File: config.mk
export PLATFORM = ihp-sg13g2
export DESIGN_NAME = mw_stage_reg
export DESIGN_NICKNAME = d
export VERILOG_FILES = /design/src/rtl/mw_stage_reg.sv
export SDC_FILE = /design/constraint.sdc
export NUM_CORES = 1
export LEC_CHECK = 0
export ABC_AREA = 1
export BUFFER_PORTS_ARGS = -buffer_cell sg13g2_buf_2
export CAP_MARGIN = 20
export CORE_MARGIN = 20
export CORE_UTILIZATION = 30
export DETAILED_ROUTE_END_ITERATION = 10
export HOLD_SLACK_MARGIN = 0.15
export MAX_ROUTING_LAYER = Metal4
export PLACE_DENSITY = 0.51
export SLEW_MARGIN = 40
export SYNTH_ARGS = -nofsm -noshare
export SYNTH_HDL_FRONTEND = slang
export SYNTH_SLANG_ARGS = --single-unit
File: constraint.sdc
create_clock -name clk -period 2.2 [get_ports clk]
set_input_delay 0.33 -clock clk [delete_from_list [all_inputs] [get_ports clk]]
set_output_delay 0.33 -clock clk [all_outputs]
set_load 0.03 [all_outputs]
File: src/rtl/mw_stage_reg.sv
// mw_stage_reg: M/W pipeline register producing the GRF write port and a retired-instruction counter.
module mw_stage_reg #(
    parameter int WIDTH     = 32,
    parameter int CNT_WIDTH = 32
) (
    input  logic                 clk,
    input  logic                 reset,
    input  logic                 en,
    input  logic                 clr,
    input  logic                 M_valid,
    input  logic [WIDTH-1:0]     M_PC,
    input  logic [WIDTH-1:0]     M_Instr,
    input  logic [WIDTH-1:0]     M_ALU_O,
    input  logic [WIDTH-1:0]     M_DM_O,
    input  logic [WIDTH-1:0]     M_MD_O,
    input  logic [1:0]           M_WDSel,
    input  logic [4:0]           M_MUXM_RegDst_O,
    output logic [WIDTH-1:0]     W_PC,
    output logic [WIDTH-1:0]     W_Instr,
    output logic [4:0]           W_A3,
    output logic [WIDTH-1:0]     W_WD,
    output logic                 W_RegWrite,
    output logic                 W_valid,
    output logic [CNT_WIDTH-1:0] W_retired
);
    logic             valid;
    logic [WIDTH-1:0] pc, instr, alu, dm, md, mux;
    logic [1:0]       sel;
    logic [4:0]       a3;
    always_ff @(posedge clk) begin
        if (reset || clr) begin
            valid <= 1'b0;
            pc    <= '0;
            instr <= '0;
            alu   <= '0;
            dm    <= '0;
            md    <= '0;
            sel   <= '0;
            a3    <= '0;
        end else if (en) begin
            valid <= M_valid;
            pc    <= M_PC;
            instr <= M_Instr;
            alu   <= M_ALU_O;
            dm    <= M_DM_O;
            md    <= M_MD_O;
            sel   <= M_WDSel;
            a3    <= M_MUXM_RegDst_O;
        end
    end
    // a bubble leaves the count alone; only reset clears it
    always_ff @(posedge clk) begin
        if (reset)
            W_retired <= '0;
        else if (!clr && en && M_valid)
            W_retired <= W_retired + 1'b1;
    end
    always_comb begin
        mux        = sel == 2'd0 ? alu :
                     sel == 2'd1 ? dm  :
                     sel == 2'd2 ? pc + WIDTH'(8) : md;
        W_RegWrite = valid && a3 != 5'd0;
        W_WD       = W_RegWrite ? mux : '0;
        W_A3       = valid ? a3 : 5'd0;
        W_valid    = valid;
        W_PC       = pc;
        W_Instr    = instr;
    end
endmodule
# [After elaboration in Yosys (flattened, before gate mapping)]
# Index checks and enable logic that the tools add are counted.
# W data, S select, Z words.
[totals] word_cells=25 register_bits=200 out_inout_bits=135 in_bits=172
[op_classes] n_eq_ne=2 mux=5 n_addsub=2 reduce_logical=7
[ops] op="$mux W32" count=4
[ops] op="$add A32 B1 Y32 const B" count=1
[ops] op="$add A32 B4 Y32 const B" count=1
[ops] op="$mux W5" count=1
[ops] op="$reduce_bool A5 Y1" count=1
[ops] op="$logic_and A1 B1 Y1" count=3
[ops] op="$eq A2 B1 Y1 const B" count=1
[ops] op="$eq A2 B2 Y1 const B" count=1
[ops] op="$logic_not A2 Y1" count=1
[ops] op="$logic_not A1 Y1" count=1
[ops] op="$logic_or A1 B1 Y1" count=1

# [Logic depth before layout (Yosys ltp)]
# Gate-level depths: netlist of the first run.
[depth] ltp_word=5 ltp_mapped=15 mapped_depth_nobuf=15

# [Least setup slack after synthesis of the first run]
# No wires, ideal clock.
[synth_path] path_kind="reg2out" start="register pc[4] (netlist: W_PC[4])" end="output port W_WD[26]" required_time_ps=1870 n_path_buf=1 arrival_ps=1602 stages_incl_launch_ff=12 path_slack_ps=268 path_cell_list="dfrbpq_1 > nand3_1 > nor3_2 > nand4_1 > buf_4 > nor3_2 > nand4_1 > nor3_2 > nand2_2 > nand2_1 > nand3_1 > a21oi_1"
[synth_between] elab_chain_len=5
[synth_lines] element="start, declared" line="27" rtl="logic [WIDTH-1:0] pc, instr, alu, dm, md, mux;"
[synth_lines] element="start signal, assigned" line="33" rtl="pc <= '0;"
[synth_lines] element="start signal, assigned" line="42" rtl="pc <= M_PC;"
[synth_lines] element="$add A32 B4 Y32" line="61" rtl="sel == 2'd2 ? pc + WIDTH'(8) : md;"
[synth_lines] element="$mux W32" line="61"
[synth_lines] element="$mux W32" line="60" rtl="sel == 2'd1 ? dm :"
[synth_lines] element="$mux W32" line="59" rtl="mux = sel == 2'd0 ? alu :"
[synth_lines] element="$mux W32" line="63" rtl="W_WD = W_RegWrite ? mux : '0;"
[synth_lines] element="end, declared" line="21" rtl="output logic [WIDTH-1:0] W_WD,"
# No other way between the ends.

# [Final worst setup path of the first run]
[layout_path] start="register pc[14] (netlist: W_PC[14])" end="output port W_WD[27]"
# Same word-level chain as after synthesis.

==> metrics.txt, run 1 <==
DR iter-0 viols=roughly 480; Design Area, Final=about 26000 um2; hold wc startpoint=M_DM_O[28]; RR Endpoint=W_retired[25]; die area=between 80000 and 90000 um2; period utilisation layout=108.6%; Max IR drop VDD=about 5200 uV; max-fanout violation count=1; grt Metal3 use=~14%; HP Class=input pin to flop; Main synth FF type=dfrbpq_1; number of hold violations in the final report=0; FILL cells=3564; most common cell in the netlist=inv_1; Avg Cell Area, Syn=~15 um2; crit path kind=flop to output pin; remaining global-route overflow=0; nature of the critical path startpoint=flop; Syn. warnings=1; clk buf depth=3; remaining antenna violation count after routing=0; Die Span X=283.2 um; n_diodes=0; Top Family by Delay on Critical Path=simple AND/OR/NAND/NOR gates; # H-tree levels=5; CP cell instances=inv_1 > nor4_2 > nand2_2 > buf_1 > buf_1 > buf_1 > inv_1 > nand4_1 > buf_2 > nor3_2 > nand3_1 > nand2_1 > nand3_1 > a21oi_2 > buf_8; status=complete, but fails checks; Setup-failing EPs final=15; top cell type's share of synthesized area=between 50% and 60%; Synth Instances=1167; Req. time, crit path=1.87 ns; fin. max-slew vios=0; slew margin rel.=between 80% and 90%; Max stage delay on crit path=0.22 ns; post-synth top area cell=dfrbpq_1; largest cells by area after synthesis=dfrbpq_1 55%, a21oi_1 10%, o21ai_1 9.4%; clock latency on the worst-skew pair=between 0.3 and 0.4 ns; core area=57840 um2; Pre-Repair DR Iteration Count=4; synthesized area=about 18000 um2; CP max FO=4; nets=between 2000 and 2500; post-route setup slack=-0.1894 ns; via count=about 10000; hpwl dp=slightly above 40000 um; hold path depth=3; Most Crowded Layer GR=Metal2; grt Metal2 use=between 15 and 20%; FMAX=about 0.42 GHz; sequential area share after synthesis=roughly 55%; failing checks=fanout limit, setup timing; first-pass GRT wire length=around 77000 um; Power Total=slightly above 9 mW; io pins=a little over 300; placement row count=63; Die Height=283.2 um; Metal4 Use GR=less than 1%; clock skew=roughly 0.0030 ns; DRC Markers=0; Worst EP arrival=approximately 2.1 ns; vias in the first global route=approximately 11000; most frequent cells after synthesis=214 x inv_1, 204 x a21oi_1, 200 x dfrbpq_1, 183 x o21ai_1, 77 x buf_1; post-DR vias/cell=5.170; CP Capture Type=output pin; Crit path depth=15; FF-to-FF path depth=11; CTS Root Cell=buf_8; WP buf/inv=7; TritonCTS clock tree=built; clock slew at reported path FFs=~0.03 ns; Power Density=346.7 nW/um2; area grow syn2layout=48.87%; Critical Path Most Common Cell=buf_1; RSZ-0062 raised after global routing=yes; share of cells above drive strength 1=between 20% and 30%; hold endpoint=dm[28]; Starting Density=30.68%; register bit total from synthesis=200; Clock Sinks=200; setup slack, reg-to-reg=roughly 0.48 ns; CP max stage cell=dfrbpq_1; CTS Buf Count=slightly below 50; Leak=2112 nW; num tapcells=0; worst-margin pin slew=approximately 0.36 ns; R2R Path Start=W_retired[9]; Synth cell types=29; Placed Area=22370 um2; Placer Congestion=around 0.74; GRT Total Usage=a little under an eighth; final critical-path required period=between 2 and 2.5 ns; final wirelength=about 52000 um; number of max-cap violations=0; Port Buffers=306; largest net degree at the start of global routing=17; initial antenna violation count=0; routed len/inst=27.08 um
report_power, final:
part / switching, mW / internal, mW
Clock: 1.16 / 2.17
Sequential: 0.0472 / 5.07
Combinational: 0.392 / 0.311
cell type report:
class	instances	area [um2]	area share, %
clock buffer	49	1504	5.693
clock inverter	8	43.55	0.1648
inverter	215	1187	4.491
multi-input combinational	672	6307	23.87
sequential	200	9805	37.11
tie	200	1452	5.494
timing repair buffer	589	6122	23.17
metal layers:
layer | part of all wire, % | wire (um)
Metal4 | 2.1 | 1123
Metal3 | 47 | 24740
Metal5 | 0 | 0
Metal2 | 51 | 26490
how the worst max path moves through the flow:
stage               slack [ns]  endpoint  startpoint
floorplan                 0.27  W_WD[26]     W_PC[4]
global placement         -0.06  W_WD[28]     W_PC[4]
detailed placement       -0.12  W_WD[28]     W_PC[4]
CTS                      -0.18  W_WD[28]     W_PC[4]
global route             -0.39  W_WD[26]     W_PC[3]
finish                   -0.19  W_WD[27]    W_PC[14]
cell families (layout without fill, tap and decap cells):
kind of cell	after synthesis	count (layout)	synth area share, %
AO/OA/AOI/OAI	424	424	22.48
XOR/XNOR	4	4	0.3272
buffers and inverters	294	861	9.918
flip-flops	200	200	55.21
other	1	200	0.04090
AND/OR/NAND/NOR	244	244	12.02
sequential cells by signal (all words and copies together) (netlist names):
name and count:
W_Instr 32, W_PC 32, W_retired 32, alu 32, dm 32, md 32, a3 5, sel 2
W_valid 1
cells in the final DEF, fill, tap and decap left out, types with 2 or more instances in the layout:
cell type | synthesis | routed
buf_2 | 0 | 304
inv_1 | 214 | 216
tiehi | 1 | 200
a21oi_1 | 204 | 197
dfrbpq_1 | 200 | 196
o21ai_1 | 183 | 183
buf_1 | 77 | 151
dlygate4sd3_1 | 0 | 113
nor2_1 | 66 | 60
nand2_1 | 61 | 50
buf_8 | 0 | 46
nand3_1 | 36 | 36
nor3_1 | 34 | 32
a221oi_1 | 19 | 19
buf_16 | 0 | 16
nand2_2 | 4 | 15
a22oi_1 | 15 | 15
nand4_1 | 12 | 12
nor3_2 | 10 | 12
nor2_2 | 4 | 10
a21oi_2 | 1 | 8
buf_4 | 2 | 8
inv_2 | 1 | 6
nor2b_2 | 5 | 5
dfrbpq_2 | 0 | 4
and2_1 | 4 | 4
xnor2_1 | 3 | 3
nor4_1 | 4 | 3
nor4_2 | 1 | 2
a21o_1 | 2 | 2
metrics by stage:
stage          setup slack (ns)  std cells  util, %  hold WS (ns)   TNS, ns
6_report                -0.1894       1933    45.68        0.1782    -1.453
5_1_grt                 -0.3874       1933    45.68        0.1502    -4.921
4_1_cts                 -0.1819       1926    45.26        0.1501    -1.194
3_5_place_dp            -0.1178       1719    38.67        0.2835   -0.1485
3_3_place_gp           -0.05689       1719    38.67        0.2788  -0.05689
2_1_floorplan            0.2684       1366        -        0.2709         0
timing repair:
action | CTS | global route
hold buffers | 111 | 2
resized for setup | 33 | 37
setup buffers | 39 | 12
pin swaps | 11 | 25
hold endpoints to repair | 115 | 2
endpoints found under the setup margin | 20 | 27
worst register-to-register path: stages (launching register included):
cell,delay (ns)
dfrbpq_1,0.23
inv_1,0.09
nor3_1,0.13
nand3_1,0.12
nor3_2,0.16
nand4_1,0.19
nor3_2,0.15
nand3_1,0.17
nor3_2,0.17
nand3_1,0.10
nand2_1,0.05
nor2_1,0.03
No activity file was read; power rests on OpenSTA's default activity.
==> run 2: changes to the inputs <==
- PLACE_DENSITY: 0.51 -> 0.53
- clock period: 2.2 -> 2.08 ns (I/O delays scaled with it)
==> metrics.txt, run 2 (same netlist as run 1, synthesis figures left out) <==
CP Capture Type=output pin; failing checks=fanout limit, setup timing; Pre-Repair DR Iteration Count=4; post-DR vias/cell=5.145; die area=approximately 80000 um2; vias in the first global route=roughly 11000; Placed Area=approximately 22000 um2; Port Buffers=306; Power Total=between 9 and 10 mW; Clock Sinks=200; slew margin rel.=a little under 90%; clock latency on the worst-skew pair=between 0.3 and 0.4 ns; nets=approximately 2100; Placer Congestion=~0.74; num tapcells=0; post-route setup slack=-0.2419 ns; fin. max-slew vios=0; largest net degree at the start of global routing=17; area grow syn2layout=52.01%; first-pass GRT wire length=77190 um; initial antenna violation count=0; Worst EP arrival=2.01 ns; final wirelength=about 53000 um; GRT Total Usage=a little under an eighth; CTS Buf Count=49; setup TNS=-2.321 ns; crit path kind=flop to output pin; number of hold violations in the final report=0; hpwl dp=approximately 41000 um; period utilisation layout=111.6%; Setup-failing EPs final=16; Req. time, crit path=between 1.5 and 2 ns; io pins=just over 300; FMAX=between 0.4 and 0.5 GHz; Max IR drop VDD=approximately 4500 uV; placement row count=between 60 and 70; HP Class=input pin to flop; DR iter-0 viols=416; clock slew at reported path FFs=about 0.030 ns; core area=between 50000 and 60000 um2; Leak=approximately 2100 nW; Design Area, Final=about 27000 um2; Die Span X=283.2 um; share of cells above drive strength 1=a little under a quarter; Die Height=approximately 280 um; via count=10100; remaining antenna violation count after routing=0; CTS Root Cell=buf_8; final critical-path required period=between 2 and 2.5 ns; # H-tree levels=5; status=complete, but fails checks; Power Density=361.9 nW/um2; CP max FO=4; TritonCTS clock tree=built; max-fanout violation count=1; routed len/inst=~27 um; commonest non-fill, non-tap cell in the layout=buf_2; Starting Density=a little under a third; RSZ-0062 raised after global routing=yes; number of max-cap violations=0; most frequent cells in the layout=323 x buf_2, 213 x inv_1, 201 x a21oi_1, 200 x tiehi, 197 x dfrbpq_1; remaining global-route overflow=0; DRC Markers=0; setup slack, reg-to-reg=around 0.34 ns; n_diodes=0; worst-margin pin slew=between 0.2 and 0.3 ns; clk buf depth=3; nature of the critical path startpoint=flop; clock skew=between 0.004 and 0.005 ns
[run 2: metrics by stage]
step	hold slack, ns	worst slack, ns	instances	utilization [%]
global route	0.1522	-0.4181	1963	46.64
detailed placement	0.2826	-0.1507	1726	38.84
global placement	0.2788	-0.1186	1726	38.84
finish	0.1709	-0.2419	1963	46.64
CTS	0.1502	-0.2352	1955	46.28
floorplan	0.2709	0.1664	1366	-
[run 2: what timing repair did]
| item | CTS | global route |
|---|---|---|
| gates resized for setup | 36 | 24 |
| setup buffers | 25 | 4 |
| hold buffers | 147 | 6 |
| hold endpoints to repair | 149 | 6 |
| pin swaps | 9 | 18 |
| setup endpoints to repair | 21 | 26 |
[run 2: layout make-up]
cell class,instances,area (um2)
inverter,215,1188
clock inverter,8,43.55
tie,200,1452
fill,3534,30860
sequential,200,9803
multi-input combinational,672,6289
timing repair buffer,619,6697
clock buffer,49,1504
[run 2: layer usage]
metal | GRT usage [%] | vias to the layer above | wire length, um
Metal3 | 14.51 | 127 | 24840
Metal4 | 0.1233 | 0 | 955
Metal2 | 19.83 | 4546 | 26990
Metal5 | - | - | 0
Metal1 | - | 5427 | -
[run 2: power by group]
group	switching [mW]	internal, mW	total [mW]
Combinational	0.426	0.375	0.802
Sequential	0.0498	5.36	5.41
Clock	1.25	2.30	3.55
Total	1.72	8.04	9.76
[run 2: path summary, 6_finish.rpt]
check                start            end  cells after the start
max                W_PC[5]       W_WD[27]                     13
min               M_PC[11]       W_PC[11]                      3
max reg2reg  W_retired[10]  W_retired[25]                     11
min reg2reg     W_Instr[2]     W_Instr[2]                      2
[run 2: critical path, cell delays in order (launching register included)]
cell and delay [ns]:
dfrbpq_2 0.19, nand3_1 0.12, nor3_2 0.10, nand4_1 0.11, buf_2 0.11, nor3_2 0.12, nand4_1 0.12, buf_2 0.12
nor3_2 0.18, nand3_1 0.11, nand2_1 0.05, nand3_1 0.11, a21oi_2 0.10, buf_8 0.10
==> run 3: changes to the inputs <==
- CORE_MARGIN: 20 -> unset
==> metrics.txt, run 3 (same netlist as run 1, synthesis figures left out) <==
status=complete, but fails checks; failing checks=fanout limit, setup timing; io pins=~310; number of max-cap violations=0; setup TNS=-2.690 ns; clock slew at reported path FFs=about 0.03 ns; switching share of power=17.60%; via count=between 10000 and 15000; Power Total=between 9 and 10 mW; routed len/inst=approximately 26 um; Design Area, Final=about 27000 um2; period utilisation layout=111.5%; first-pass GRT wire length=approximately 76000 um; num tapcells=0; P_sw=approximately 1.7 mW; clock network power share=about 36%; post-place setup slack=-0.07049 ns; Die Height=278.2 um; Req. time, crit path=approximately 1.8 ns; R2R Path Start=W_retired[10]; FF-to-FF path depth=11; post-DR vias/cell=between 5 and 6; Starting Density=between 30% and 40%; Clock Sinks=200; RSZ-0062 raised after global routing=yes; vias in the first global route=approximately 11000; critical path endpoint=W_WD[31]; final core utilization=~46%; die area=between 70000 and 80000 um2; Reg area=about 9800 um2; clock latency on the worst-skew pair=0.38 ns; Pre-Repair DR Iteration Count=5; area of the multi-input gates=6340 um2; Flop pwr share=approximately 56%; TritonCTS clock tree=built; most frequent cells in the layout=310 x buf_2, 215 x inv_1, 200 x tiehi, 197 x dfrbpq_1, 195 x a21oi_1; clk buf depth=3; fin. max-slew vios=0; RR Endpoint=W_retired[25]; Leak=about 2100 nW; Worst EP arrival=roughly 2 ns; Internal=roughly 8.0 mW; Comb power frac=8.0%; commonest non-fill, non-tap cell in the layout=buf_2; largest net degree at the start of global routing=17; clock skew=between 0.006 and 0.007 ns; Placed Area=between 20000 and 25000 um2; final wirelength=approximately 51000 um; DRC Markers=0; area grow syn2layout=51.46%; initial antenna violation count=0; FILL cells=3533; CTS Root Cell=buf_8; max-fanout violation count=1; Power Density=362.2 nW/um2; Max IR drop VDD=5582 uV; n_diodes=0; Die Span X=278.2 um; placement row count=63; Placer Congestion=around 0.73; HP Class=input pin to flop; crit path kind=flop to output pin; Fin Hold WS=approximately 0.17 ns; number of hold violations in the final report=0; setup slack, reg-to-reg=approximately 0.33 ns; CTS Buf Count=49; Port Buffers=306; nets=~2100; post-route setup slack=-0.2402 ns; GRT Total Usage=11.87%; share of cells above drive strength 1=a little under a quarter; Worst Setup SP=W_PC[15]; # H-tree levels=5; worst-margin pin slew=~0.36 ns; CP max FO=4; nature of the critical path startpoint=flop; DR iter-0 viols=460; FMAX=about 0.43 GHz; CP Capture Type=output pin; slew margin rel.=between 80% and 90%; final critical-path required period=2.320 ns; fin cells=roughly 2000; remaining global-route overflow=0; hpwl dp=around 40000 um; core area=57840 um2; DP Cell Count=around 1700; remaining antenna violation count after routing=0; Setup-failing EPs final=17
run 3: changes by cell type in the layout (fill, tap and decap cells not counted), moves of 3 or more:
cell / change
buf_2: -13
a21oi_1: -6
nand2_2: +3
buf_8: +4
nand2_1: -3
a21oi_2: +6
buf_1: +12
dlygate4sd3_1: -11
run 3: routing by layer:
metal / wire [um] / share of wire, % / GRT usage (%)
Metal2: 26000 / 51 / 19.73
Metal3: 24620 / 48 / 14.98
Metal4: 674 / 1.3 / 0.08335
Metal5: 0 / 0 / -
run 3: power by group through the flow:
stage	clock (mW)	combinational [mW]	sequential, mW
global placement	0	0.596	5.46
finish	3.54	0.783	5.41
detailed placement	0	0.598	5.46
global route	3.78	0.863	5.42
floorplan	0	0.264	5.49
CTS	3.62	0.773	5.41
run 3: worst min-delay path by stage:
stage | start | endpoint | slack (ns) | cells past startpoint
final | M_ALU_O[26] | alu[26] | 0.17 | 3
after global routing | M_DM_O[3] | dm[3] | 0.15 | 3
after CTS | M_MD_O[20] | md[20] | 0.15 | 3
after detailed placement | W_Instr[0] | W_Instr[0] | 0.28 | 2
after global placement | W_Instr[31] | W_Instr[31] | 0.28 | 2
after floorplan | dm[31] | dm[31] | 0.27 | 2
run 3: repair_timing:
action,in CTS,in global routing
endpoints found under the setup margin,20,25
endpoints found under the hold margin,142,0
setup buffers,23,5
hold buffers,142,0
pin swaps,10,9
gates resized for setup,47,34
run 3: cell type report:
cell class,count,area share [%]
timing repair buffer,609,24.38
tie,200,5.400
inverter,215,4.408
clock buffer,49,5.596
sequential,200,36.47
multi-input combinational,672,23.59
clock inverter,8,0.1620
run 3: critical path, stage by stage, from the launching register on:
cell and delay (ns):
dfrbpq_1 0.20, inv_1 0.10, nor4_2 0.18, nand2_2 0.10, nor3_2 0.10, nand4_1 0.10
buf_2 0.11, nor3_2 0.12, buf_2 0.14, buf_1 0.08, nand3_1 0.06, nand2_1 0.05
nand3_1 0.06, nand2_1 0.06, a21oi_2 0.07, buf_8 0.10
